$ cat src/rtl/cdb_arbiter.sv
// cdb_arbiter
//   Shares one common data bus between the adder and multiplier functional
//   units. Each FU result lands in a private FIFO; a round-robin arbiter pops
//   at most one head per cycle and registers it onto the CDB.
//
// Ports
//   clk, reset                    rising-edge clock, async active-low reset
//   add_valid/add_tag/add_data    adder result push
//   add_ready                     adder FIFO has room (count < DEPTH)
//   mul_valid/mul_tag/mul_data    multiplier result push
//   mul_ready                     multiplier FIFO has room
//   cdb_valid/cdb_tag/cdb_data    registered broadcast
//   cdb_src                       0 = adder, 1 = multiplier
//   add_count, mul_count          FIFO occupancies
module cdb_arbiter #(
  parameter int DEPTH  = 4,
  parameter int TAG_W  = 4,
  parameter int DATA_W = 32
) (
  input  logic                       clk,
  input  logic                       reset,
  input  logic                       add_valid,
  input  logic [TAG_W-1:0]           add_tag,
  input  logic [DATA_W-1:0]          add_data,
  output logic                       add_ready,
  input  logic                       mul_valid,
  input  logic [TAG_W-1:0]           mul_tag,
  input  logic [DATA_W-1:0]          mul_data,
  output logic                       mul_ready,
  output logic                       cdb_valid,
  output logic [TAG_W-1:0]           cdb_tag,
  output logic [DATA_W-1:0]          cdb_data,
  output logic                       cdb_src,
  output logic [$clog2(DEPTH+1)-1:0] add_count,
  output logic [$clog2(DEPTH+1)-1:0] mul_count
);

  localparam int CW = $clog2(DEPTH + 1);
  localparam int PW = $clog2(DEPTH);
  localparam int EW = TAG_W + DATA_W;

  typedef enum logic {
    SRC_ADD = 1'b0,
    SRC_MUL = 1'b1
  } src_e;

  logic [EW-1:0] add_mem [DEPTH];
  logic [EW-1:0] mul_mem [DEPTH];
  logic [PW-1:0] add_wr, add_rd, mul_wr, mul_rd;
  src_e          last_grant;

  logic add_push, mul_push, add_pop, mul_pop;
  logic add_ne, mul_ne;
  logic [EW-1:0] head;

  // Ready depends on count only, so a full FIFO refuses a push even in the
  // cycle it is popped.
  assign add_ready = (add_count != CW'(DEPTH));
  assign mul_ready = (mul_count != CW'(DEPTH));
  assign add_push  = add_valid && add_ready;
  assign mul_push  = mul_valid && mul_ready;

  assign add_ne = (add_count != '0);
  assign mul_ne = (mul_count != '0);

  // Round-robin: on conflict the source that did not win last time goes.
  always_comb begin
    add_pop = add_ne && (!mul_ne || last_grant == SRC_MUL);
    mul_pop = mul_ne && !add_pop;
    head    = add_pop ? add_mem[add_rd] : mul_mem[mul_rd];
  end

  // Storage needs no reset; pointers/counts define what is live.
  always_ff @(posedge clk) begin
    if (add_push) add_mem[add_wr] <= {add_tag, add_data};
    if (mul_push) mul_mem[mul_wr] <= {mul_tag, mul_data};
  end

  always_ff @(posedge clk or negedge reset) begin
    if (!reset) begin
      add_wr     <= '0;
      add_rd     <= '0;
      mul_wr     <= '0;
      mul_rd     <= '0;
      add_count  <= '0;
      mul_count  <= '0;
      last_grant <= SRC_MUL;
      cdb_valid  <= 1'b0;
      cdb_tag    <= '0;
      cdb_data   <= '0;
      cdb_src    <= 1'b0;
    end else begin
      if (add_push) add_wr <= add_wr + PW'(1);
      if (add_pop)  add_rd <= add_rd + PW'(1);
      if (mul_push) mul_wr <= mul_wr + PW'(1);
      if (mul_pop)  mul_rd <= mul_rd + PW'(1);

      case ({add_push, add_pop})
        2'b10:   add_count <= add_count + CW'(1);
        2'b01:   add_count <= add_count - CW'(1);
        default: add_count <= add_count;
      endcase
      case ({mul_push, mul_pop})
        2'b10:   mul_count <= mul_count + CW'(1);
        2'b01:   mul_count <= mul_count - CW'(1);
        default: mul_count <= mul_count;
      endcase

      cdb_valid <= add_pop || mul_pop;
      // Payload holds its last value when nothing is popped.
      if (add_pop || mul_pop) begin
        cdb_tag    <= head[EW-1:DATA_W];
        cdb_data   <= head[DATA_W-1:0];
        cdb_src    <= mul_pop;
        last_grant <= mul_pop ? SRC_MUL : SRC_ADD;
      end
    end
  end

endmodule

$ cat config.mk
export PLATFORM = asap7
export DESIGN_NAME = cdb_arbiter
export DESIGN_NICKNAME = d
export VERILOG_FILES = /design/src/rtl/cdb_arbiter.sv
export SDC_FILE = /design/constraint.sdc
export NUM_CORES = 1
export LEC_CHECK = 0
export ABC_CLOCK_PERIOD_IN_PS = 420
export BUFFER_PORTS_ARGS = -buffer_cell BUFx3_ASAP7_75t_R
export CORE_ASPECT_RATIO = 1.1
export CORE_MARGIN = 2.5
export CORE_UTILIZATION = 50
export CORNER = WC
export DETAILED_ROUTE_END_ITERATION = 12
export PLACE_DENSITY = 0.67
export SYNTH_ARGS = -nofsm -noshare
export SYNTH_HDL_FRONTEND = slang
export SYNTH_SLANG_ARGS = --single-unit
export TNS_END_PERCENT = 50
$ cat constraint.sdc
# times in ps, capacitances in fF
create_clock -name clk -period 420 [get_ports clk]
set_clock_uncertainty 5 [all_clocks]
set_input_delay 84 -clock clk [delete_from_list [all_inputs] [get_ports clk]]
set_output_delay 84 -clock clk [all_outputs]
set_load 5 [all_outputs]
# After elaboration in Yosys (flattened, before gate mapping)
# Memories as Yosys holds them, arrays and structs flattened.
# Cells that the tools add are included.
totals:
  elab_cells: 47
  memories: 2
  ff_bits: 53
  output_inout_bits: 46
  ramBits: 288
  inputBits: 76
mem_list:
  columns: ["memory", "words", "width", "read_ports", "rd_clocked_by_memory_dff", "write_ports", "line", "source"]
  rows:
  - ["add_mem", 4, 36, 1, 0, 1, "47", "logic [EW-1:0] add_mem [DEPTH];"]
  - ["mul_mem", 4, 36, 1, 0, 1, "48", "logic [EW-1:0] mul_mem [DEPTH];"]
classes:
  addsub: 8
  eq_ne: 6
  n_reduce_logical: 12
  muxes: 8
op_table:
  columns: ["op", "count"]
  rows:
  - ["two-way mux 36 bit", 1]
  - ["one-hot mux 3 bit (2 select lines)", 2]
  - ["adder 2 x 1 -> 2 bit (second input constant)", 4]
  - ["adder 3 x 1 -> 3 bit (second input constant)", 2]
  - ["inequality test 3 bit (second input constant)", 2]
  - ["nonzero test 3 bit", 2]
  - ["subtractor 3 x 1 -> 3 bit (second input constant)", 2]
  - ["two-way mux 1 bit", 5]
  - ["equality test 2 x 1 -> 1 bit (second input constant)", 2]
  - ["equality test 2 bit (second input constant)", 2]
  - ["logical AND 1 bit", 4]
  - ["nonzero test 2 bit", 2]
  - ["zero test 1 bit", 2]
  - ["logical OR 1 bit", 2]

# Logic depth before layout (Yosys ltp)
# Gate-level depths: netlist of the first run.
depth:
  ltp_word: 8
  ltp_mapped: 8
  ltp_nobuf: 4

# Worst setup path after synthesis of the first run
# Ideal clock, no wire load.
synth_path:
  path_kind: "reg-to-reg"
  from: "register add_count[1]"
  to: "register cdb_data[25]"
  arrival_ps: 362.8
  path_slack_ps: 17.8
  stages_incl_launch_ff: 7
  period_less_slack_ps: 402.2
  cell_sequence: "DFFASRHQNx1 AND3x1 BUFx6f AOI21x1 BUFx3 OR3x1 AO31x2"
synth_between:
  elab_chain_cells: 5
  elab_cells_between_ends: 6
synth_lines:
  columns: ["item", "line", "source"]
  rows:
  - ["start, declared", "34", "output logic [$clog2(DEPTH+1)-1:0] add_count,"]
  - ["start signal, assigned", "99", "2'b10: add_count <= add_count + CW'(1);"]
  - ["start signal, assigned", "100", "2'b01: add_count <= add_count - CW'(1);"]
  - ["start signal, assigned", "101", "default: add_count <= add_count;"]
  - ["nonzero test 3 bit *", "63", "assign add_ne = (add_count != '0);"]
  - ["logical AND 1 bit *", "68", "add_pop = add_ne && (!mul_ne || last_grant == SRC_MUL);"]
  - ["zero test 1 bit", "69", "mul_pop = mul_ne && !add_pop;"]
  - ["logical AND 1 bit", "69", null]
  - ["logical OR 1 bit", "111", "if (add_pop || mul_pop) begin"]
  - ["end signal, assigned", "113", "cdb_data <= head[DATA_W-1:0];"]
  - ["end, declared", "32", "output logic [DATA_W-1:0] cdb_data,"]
# Every way passes the cells marked *; elsewhere a longest branch is shown, timed or not.
# A chain may end at the register's enable or synchronous reset.

# Final worst setup path of the first run
layout_path:
  from: "register add_count[1]"
  to: "output port add_ready"
layout_between:
  elab_chain_cells: 1
layout_lines:
  columns: ["item", "line", "source"]
  rows:
  - ["inequality test 3 bit", "58", "assign add_ready = (add_count != CW'(DEPTH));"]
  - ["end, declared", "25", "output logic add_ready,"]
# Every way passes these cells.

==> reports/results.ini, run 1 <==
[clocking]
clock-sinks = 341
clockBufferDepth = 3
clock_latency_ps = 127
htreeDepth = 1
path_clk_slew_ps = 25
cts_tree = done
numCtsBuffers = 19
cts-root-buf = BUFx8

[setup_path]
end_kind = output port
cp_max_fo = 2
cp-start-kind = flop
arrival_ps = 358
required_ps = 331
crit_type = reg2out

[power_and_ir_drop]
total_power_w = 0.004547
vdd_drop_max_v = 0.006504
p_leak_nw = 3019
power.density_mw_per_mm2 = 17040

[outcome]
status = complete, but fails checks
violations = setup timing

[min_path]
hold_path.class = in2reg

[finish]
final_common_cell = INVx1
syn_to_final_growth_pct = 12.79
nets = 2182
mostFrequentLayoutCells = INVx1, AND3x1, AO21x1, DFFHQNx1, OA211x2
drive_above_1_share_pct = 25.27
fin_area_sq_um = 266.9
insertedDiodeCount = 0

[yosys]
syn_area_sq_um = 236.6
yosys_register_bits = 341
ys_types = 29
seq_area_frac_synth_pct = 43.99
syn_avg_cell_area_sq_um = 0.1236
synthCells = 1914
synth_warnings = 1

[die]
rows = 83
start_util_pct = 51.05
die_w_um = 25.74
io_pins = 122
core_region_area_sq_um = 463.5
die_h_um = 27.82
dieArea_sq_um = 716.0

[global_route]
grt_pass1_vias = 14840
grtUsageTotal_pct = 8.837
grt_max_degree = 46
grt_first_pass_wirelength_um = 8304
grt-ovfl-total = 0

[sta]
setup_slack_ps = -26.73
tightestPinTransition_ps = 222.4
relSlewSlack_pct = 30.49
period_needed_ps = 446.7
finalCritPeriodShare_pct = 106.4
setup_viol = 29
fmax_ghz = 2.239
hold_viol_final = 0
drv_slew = 0
rsz0062_at_grt = true

[drt]
ant_nets = 0
first_pass_iters = 4
drc = 0
wl_um = 5586
wl_per_cell_um = 2.447
vias_per_cell = 7.573
dr.first_iter.drc_count = 422
dr_total_vias = 17290

[placed_design]
gp_congestion = 0.5614
numPortBuffers = 121
hpwlAfterDp_um = 3567
placed_area_sq_um = 250.8
pre_cts_slack_ps = -0.8817

[flow_run]
cap_violations = 0

-- flip-flops by register name (all words and copies together), names as in the netlist --
register / cells
cdb_valid: 1
mul_rd: 2
mul_wr: 2
add_wr: 2
cdb_src: 1
cdb_data: 32
add_count: 3
add_rd: 2
add_mem: 144
cdb_tag: 4
mul_mem: 144
last_grant: 1
mul_count: 3
-- final timing paths --
check	from	endpoint	slack [ps]	depth (start not counted)
max	add_count[1]	add_ready	-27	4
min	mul_data[24]	mul_mem[1][24]	6	3
max reg2reg	add_count[1]	cdb_data[24]	-13	8
min reg2reg	cdb_src	cdb_src	79	1
max in group asynchronous	reset	add_count[2]	261	5
min in group asynchronous	reset	last_grant	13	4
-- cells by family after synthesis --
logic type,Yosys count,share of synthesized area (%)
simple gates,566,21.08
buf+inv,499,11.54
other cells,1,0.01849
compound gates,495,22.56
flops,341,43.99
xor+xnor,12,0.8134
-- through the flow --
step	std cells	setup TNS [ps]	utilization, %	hold WS (ps)
after floorplan	1966	0	-	36.16
after CTS	2239	-221.8	56.43	0.3444
after detailed placement	2179	-1.309	54.10	79.09
final	2283	-190.5	57.58	5.597
after global placement	2179	0	54.10	78.24
after global routing	2283	-545.6	57.58	0.2499
-- timing repair --
action,4_1_cts,5_1_grt
pin swaps,5,30
cloned,4,7
hold buffers,5,28
endpoints found under the setup margin,47,300
setup buffers,19,10
endpoints found under the hold margin,27,62
gates resized for setup,51,55
-- synthesized netlist by cell type --
cell         number  area [sq um]
AO221x1           2        0.2916
AND2x2            1       0.08748
OA211x2         150         17.50
NAND2x1         152         13.30
BUFx3            24         2.100
XOR2x2            1        0.1604
OA21x2            6        0.6124
BUFx4f            2        0.2333
OAI21x1           4        0.4666
XNOR2x2          11         1.764
NOR2x1            4        0.3499
DFFASRHQNx1      53         20.09
AO31x2           36         8.398
AO21x2            1        0.1021
BUFx6f            3        0.4374
DFFHQNx1        288         83.98
AO21x1          294         25.72
NAND3x1           1        0.1604
NAND2x2           4        0.5832
OR3x1            72         6.299
TIEHIx1           1       0.04374
AND3x1          327         28.61
AOI211x1          1        0.1750
OR5x1             2        0.2333
AOI21x1           1        0.1166
BUFx12f           1        0.2624
INVx1           340         14.87
OR2x2             3        0.2624
BUFx2           129         9.404
-- power breakdown --
| group | switching, W | total [W] | internal (W) |
|---|---|---|---|
| Sequential | 0.000170 | 0.00161 | 0.00144 |
| Clock | 0.000252 | 0.000509 | 0.000257 |
| Combinational | 0.00124 | 0.00243 | 0.00119 |
| Total | 0.00166 | 0.00455 | 0.00289 |
-- worst max-delay path, cell delays in order, from the launching register on --
cell and delay [ps]:
DFFASRHQNx1 110, NAND2x2 31, BUFx3 30, OR2x2 31
BUFx6f 30
-- metal layers --
metal	share of wire (%)	wire [um]	GRT usage, %	up-vias
M7	0	0	0	-
M6	0	0	0	0
M5	2.7	153	1.747	0
M4	11	642	2.912	113
M3	47	2624	17.31	1094
M2	39	2166	20.99	9406
M1	-	-	-	6676
-- cell type report --
cell class / count / area (sq um)
Fill cell: 2469 / 196.6
Multi-Input combinational cell: 1074 / 105.6
Sequential cell: 341 / 104.1
Timing Repair Buffer: 277 / 28.05
Inverter: 340 / 15.09
Clock buffer: 30 / 6.780
Tap cell: 166 / 4.841
Tie cell: 53 / 2.318
Clock inverter: 2 / 0.1312
(Power assumes the default switching activity.)
==> inputs of run 2 (changes only) <==
CTS_CLUSTER_DIAMETER = 15   (was default)
RECOVER_POWER = 100   (was default)
SLEW_MARGIN = 25   (was default)
==> reports/results.ini, run 2 (synthesized netlist as in run 1, its figures left out) <==
[setup_path]
critical_path.top_delay_family = flip-flops  ; unchanged
critPathBufInv = 2  ; unchanged
cp_max_fo = 2  ; unchanged
crit_type = reg2out  ; unchanged
cp-startpoint = add_count[1]  ; unchanged
required_ps = 331  ; about the same
r2r_end = cdb_tag[2]  ; was cdb_data[24]
cp-start-kind = flop  ; unchanged
arrival_ps = 358  ; about the same
crit_path_cell_trace = NAND2x2 > BUFx3 > OR2x2 > BUFx6f  ; unchanged
cp_slowest_stage_delay_ps = 110  ; about the same
r2r-start = add_count[1]  ; unchanged
worst_r2r_path_depth = 5  ; was 8
cp_slowest_cell = DFFASRHQNx1  ; unchanged
end_kind = output port  ; unchanged
r2r_setup_slack_ps = -26  ; was -13 ps

[finish]
fin_area_sq_um = 265.6  ; was 266.9 sq um
fillers = 2498  ; was 2,469
final_common_cell = INVx1  ; unchanged
nets = 2182  ; unchanged
drive_above_1_share_pct = 25.27  ; unchanged
post-route-util_pct = 57.31  ; was 57.58%
syn_to_final_growth_pct = 12.27  ; was 12.79%
mostFrequentLayoutCells = INVx1, AND3x1, AO21x1, DFFHQNx1, OA211x2  ; unchanged
insertedDiodeCount = 0  ; unchanged
top_regs = add_mem x144, mul_mem x144, cdb_data x32  ; unchanged

[global_route]
grt_max_degree = 46  ; unchanged
grt-ovfl-total = 0  ; unchanged
grt_pass1_vias = 14840  ; unchanged
grtUsageTotal_pct = 8.837  ; unchanged
grt_first_pass_wirelength_um = 8304  ; unchanged

[drt]
dr_total_vias = 17320  ; was 17,290
wl_per_cell_um = 2.449  ; was 2.447 um
first_pass_iters = 4  ; unchanged
ant_nets = 0  ; unchanged
vias_per_cell = 7.584  ; was 7.573
drc = 0  ; unchanged
wl_um = 5591  ; was 5586 um
dr.first_iter.drc_count = 405  ; was 422

[clocking]
clock_latency_ps = 127  ; about the same
htreeDepth = 1  ; unchanged
numCtsBuffers = 19  ; unchanged
clock-sinks = 341  ; unchanged
clockBufferDepth = 3  ; unchanged
cts-root-buf = BUFx8  ; unchanged
cts_tree = done  ; unchanged
path_clk_slew_ps = 25  ; about the same

[outcome]
violations = setup timing  ; unchanged
status = complete, but fails checks  ; unchanged

[sta]
relSlewSlack_pct = 30.53  ; was 30.49%
tightestPinTransition_ps = 222.3  ; was 222.4 ps
fin_tns_setup_ps = -1147  ; was -190.5 ps
drv_slew = 0  ; unchanged
setup_slack_ps = -26.60  ; was -26.73 ps
finalCritPeriodShare_pct = 106.3  ; was 106.4%
rsz0062_at_grt = true  ; unchanged
hold_viol_final = 0  ; unchanged
setup_viol = 98  ; was 29
period_needed_ps = 446.6  ; was 446.7 ps
fmax_ghz = 2.239  ; about the same

[die]
rows = 83  ; unchanged
dieArea_sq_um = 716.0  ; unchanged
start_util_pct = 51.05  ; unchanged
die_w_um = 25.74  ; unchanged
io_pins = 122  ; unchanged
core_region_area_sq_um = 463.5  ; unchanged
die_h_um = 27.82  ; unchanged

[power_and_ir_drop]
vdd_drop_max_v = 0.006465  ; was 0.006504 V
total_power_w = 0.004517  ; was 0.004547 W
p_leak_nw = 2977  ; was 3019 nW
power.density_mw_per_mm2 = 17000  ; was 17,040 mW/mm^2

[placed_design]
hpwlAfterDp_um = 3567  ; unchanged
gp_congestion = 0.5614  ; unchanged
numPortBuffers = 121  ; unchanged
placed_area_sq_um = 250.8  ; unchanged

[min_path]
min_to = mul_mem[1][24]  ; unchanged
holdPathStages = 3  ; unchanged
min_from = mul_data[24]  ; unchanged
hold_path.class = in2reg  ; unchanged

[flow_run]
cap_violations = 0  ; unchanged

[run 2: through the flow]
step / std cells / setup WS, ps / hold slack (ps)
5_1_grt: 2283 / -42.37 / 0.2499
4_1_cts: 2239 / -32.27 / 0.3444
3_5_place_dp: 2179 / -0.8817 / 79.09
6_report: 2283 / -26.60 / 5.787
3_3_place_gp: 2179 / 0.1720 / 78.24
2_1_floorplan: 1966 / 17.80 / 36.16
[run 2: power breakdown]
| part | leakage, nW | internal, W | total (W) | switching [W] |
|---|---|---|---|---|
| sequential | 984 | 0.00144 | 0.00161 | 0.000170 |
| clock | 143 | 0.000257 | 0.000509 | 0.000251 |
| combinational | 1850 | 0.00116 | 0.00240 | 0.00123 |
| total | 2980 | 0.00286 | 0.00452 | 0.00165 |
[run 2: layout make-up]
cell class	count	area, sq um	area share [%]
well taps	166	4.841	1.822
clock buffers	30	6.780	2.552
inverters	340	15.09	5.681
clock inverters	2	0.1312	0.04940
tie cells	53	2.318	0.8727
flip-flops and latches	341	104.1	39.18
repair buffers	277	26.83	10.10
multi-input cells	1074	105.6	39.74
[run 2: metal layers]
layer	vias up	routed length [um]	global-route usage, %
M1	6676	-	-
M2	9490	2178	20.99
M3	1036	2634	17.31
M4	113	630	2.912
M5	0	148	1.747
M6	0	0	0
M7	-	0	0
[run 2: how the worst max path moves through the flow]
| stage | end | slack [ps] | cells after the start |
|---|---|---|---|
| 3_3_place_gp | cdb_data[30] | 0.2 | 4 |
| 3_5_place_dp | cdb_data[27] | -0.9 | 6 |
| 2_1_floorplan | cdb_data[25] | 18 | 6 |
| 4_1_cts | add_ready | -32 | 4 |
| 5_1_grt | add_ready | -42 | 4 |
| 6_report | add_ready | -27 | 4 |
[run 2: timing repair]
action,CTS,global route
resized for setup,51,55
endpoints found under the setup margin,47,300
setup buffers,19,10
cloned,4,7
hold buffers,5,28
pin swaps,5,30
hold endpoints to repair,27,62
[run 2: worst register-to-register path, stage delays in order (launching register included)]
cell         delay (ps)
DFFASRHQNx1         104
BUFx3                41
AND3x2               48
BUFx2               104
AND3x1               72
AO31x2               39
==> inputs of run 3 (changes only) <==
CORE_UTILIZATION = 31   (was 50)
PLACE_DENSITY = 0.46   (was 0.67)
==> reports/results.ini, run 3 (synthesized netlist as in run 1, its figures left out) <==
[clocking]
htreeDepth = 1  ; unchanged
cts-root-buf = BUFx8  ; unchanged
clock_latency_ps = 131  ; was 127 ps
clockBufferDepth = 3  ; unchanged
cts_tree = done  ; unchanged
numCtsBuffers = 20  ; was 19
clock-sinks = 341  ; unchanged
path_clk_slew_ps = 24  ; was 25 ps

[sta]
rsz0062_at_grt = true  ; unchanged
fmax_ghz = 2.198  ; was 2.239 GHz
drv_slew = 0  ; unchanged
setup_viol = 159  ; was 98
relSlewSlack_pct = 29.12  ; was 30.53%
fin_tns_setup_ps = -1849  ; was -1147 ps
setup_slack_ps = -35.04  ; was -26.60 ps
period_needed_ps = 455.0  ; was 446.6 ps
hold_viol_final = 0  ; unchanged
finalCritPeriodShare_pct = 108.3  ; was 106.3%
tightestPinTransition_ps = 226.8  ; was 222.3 ps
hold_ws_ps = 6.804  ; was 5.787 ps

[flow_run]
cap_violations = 0  ; unchanged

[setup_path]
cp_slowest_stage_delay_ps = 113  ; was 110 ps
worst_r2r_path_depth = 8  ; was 5
critPathBufInv = 2  ; unchanged
crit_path_cell_trace = NAND2x2 > BUFx3 > OR2x2 > BUFx6f  ; unchanged
end_kind = output port  ; unchanged
cp.depth = 4  ; unchanged
cp_max_fo = 3  ; was 2
arrival_ps = 366  ; was 358 ps
required_ps = 331  ; about the same
crit_type = reg2out  ; unchanged
cp_slowest_cell = DFFASRHQNx1  ; unchanged
cp-start-kind = flop  ; unchanged
critical_path.top_delay_family = flip-flops  ; unchanged

[drt]
wl_m3_um = 3004  ; was 2634 um
vias_per_cell = 7.126  ; was 7.584
dr_total_vias = 17300  ; was 17,320
wl_um = 6441  ; was 5591 um
wl_m2_um = 2859  ; was 2178 um
first_pass_iters = 4  ; unchanged
drc = 0  ; unchanged
wl_per_cell_um = 2.653  ; was 2.449 um
ant_nets = 0  ; unchanged
dr.max_layer_used = M5  ; unchanged
dr.first_iter.drc_count = 414  ; was 405
wl_m4_um = 445  ; was 630 um

[placed_design]
numPortBuffers = 121  ; unchanged
placed_area_sq_um = 253.9  ; was 250.8 sq um
hpwlAfterDp_um = 4225  ; was 3567 um
gp_congestion = 0.5456  ; was 0.5614

[finish]
drive_above_1_share_pct = 26.97  ; was 25.27%
nets = 2225  ; was 2,182
top_regs = add_mem x144, mul_mem x144, cdb_data x32  ; unchanged
insertedDiodeCount = 0  ; unchanged
mostFrequentLayoutCells = INVx1, AND3x1, AO21x1, DFFHQNx1  ; was INVx1, AND3x1, AO21x1, DFFHQNx1, OA211x2
fin_area_sq_um = 274.6  ; was 265.6 sq um
syn_to_final_growth_pct = 16.04  ; was 12.27%
final_common_cell = INVx1  ; unchanged

[die]
die_w_um = 31.34  ; was 25.74 um
start_util_pct = 31.44  ; was 51.05%
core_region_area_sq_um = 752.6  ; was 463.5 sq um
die_h_um = 33.98  ; was 27.82 um
dieArea_sq_mm = 0.001065  ; was 716.0 sq um
io_pins = 122  ; unchanged
rows = 106  ; was 83

[min_path]
hold_path.class = in2reg  ; unchanged
holdPathStages = 3  ; unchanged

[power_and_ir_drop]
vdd_drop_max_v = 0.004835  ; was 0.006465 V
p_leak_nw = 3089  ; was 2977 nW
power.density_mw_per_mm2 = 16990  ; was 17,000 mW/mm^2

[outcome]
violations = setup timing  ; unchanged
status = complete, but fails checks  ; unchanged

[global_route]
grt_max_degree = 66  ; was 46
grt-ovfl-total = 0  ; unchanged
grtUsageTotal_pct = 6.861  ; was 8.837%
grt_pass1_vias = 15080  ; was 14,840
grt_first_pass_wirelength_um = 9243  ; was 8304 um

==> run 3: changes by cell type in the layout (fill, tap and decap cells not counted), moves of 5 or more <==
cell / before / now
BUFx12f: 6 / 14
BUFx2: 114 / 147
BUFx3: 104 / 109
BUFx4f: 13 / 6
==> run 3: cell type report <==
class                           instances  area (sq um)
Inverter                              340         15.15
Multi-Input combinational cell       1073         105.7
Clock inverter                          4        0.2770
Fill cell                            3788         478.1
Timing Repair Buffer                  320         31.33
Sequential cell                       341         104.1
Clock buffer                           31         7.932
Tap cell                              266         7.757
Tie cell                               53         2.318
==> run 3: layer usage <==
metal | vias to the layer above | global-route usage (%)
M1 | 6761 | -
M2 | 9629 | 17.56
M3 | 806 | 13.23
M4 | 105 | 1.471
M5 | 0 | 1.032
M6 | 0 | 0
M7 | - | 0
==> run 3: tightest hold or removal path: cells and delay by family <==
kind,cells,cell delay (ps)
and+or+nand+nor,1,25
AOI/OAI and AO/OA,1,27
buffers and inverters,1,26
==> run 3: worst paths after layout <==
kind                          startpoint        endpoint  slack, ps
setup / recovery            add_count[0]       add_ready        -35
hold / removal              mul_data[23]  mul_mem[2][23]          7
setup reg to reg            mul_count[0]     cdb_data[2]        -28
hold reg to reg            add_mem[3][3]   add_mem[3][3]         91
max in group asynchronous          reset    cdb_data[30]        290
min in group asynchronous          reset       add_wr[1]         17
==> run 3: power by group <==
part	internal, W	switching [W]
combinational	0.00121	0.00126
sequential	0.00144	0.000171
clock	0.000311	0.000266
==> run 3: through the flow <==
step,total power (W),instances,setup slack [ps],util [%]
floorplan,0.003552,1966,17.80,-
global placement,0.003950,2279,0.4712,33.73
detailed placement,0.003960,2279,-2.301,33.73
CTS,0.004630,2409,-42.64,36.00
global route,0.004843,2428,-50.20,36.48
finish,0.004665,2428,-35.04,36.48
==> run 3: timing repair <==
action,in CTS,in global routing
hold buffers,69,0
hold endpoints to repair,247,0
cloned,3,9
gates resized for setup,61,80
pin swaps,8,72
setup endpoints to repair,31,233
setup buffers,23,12
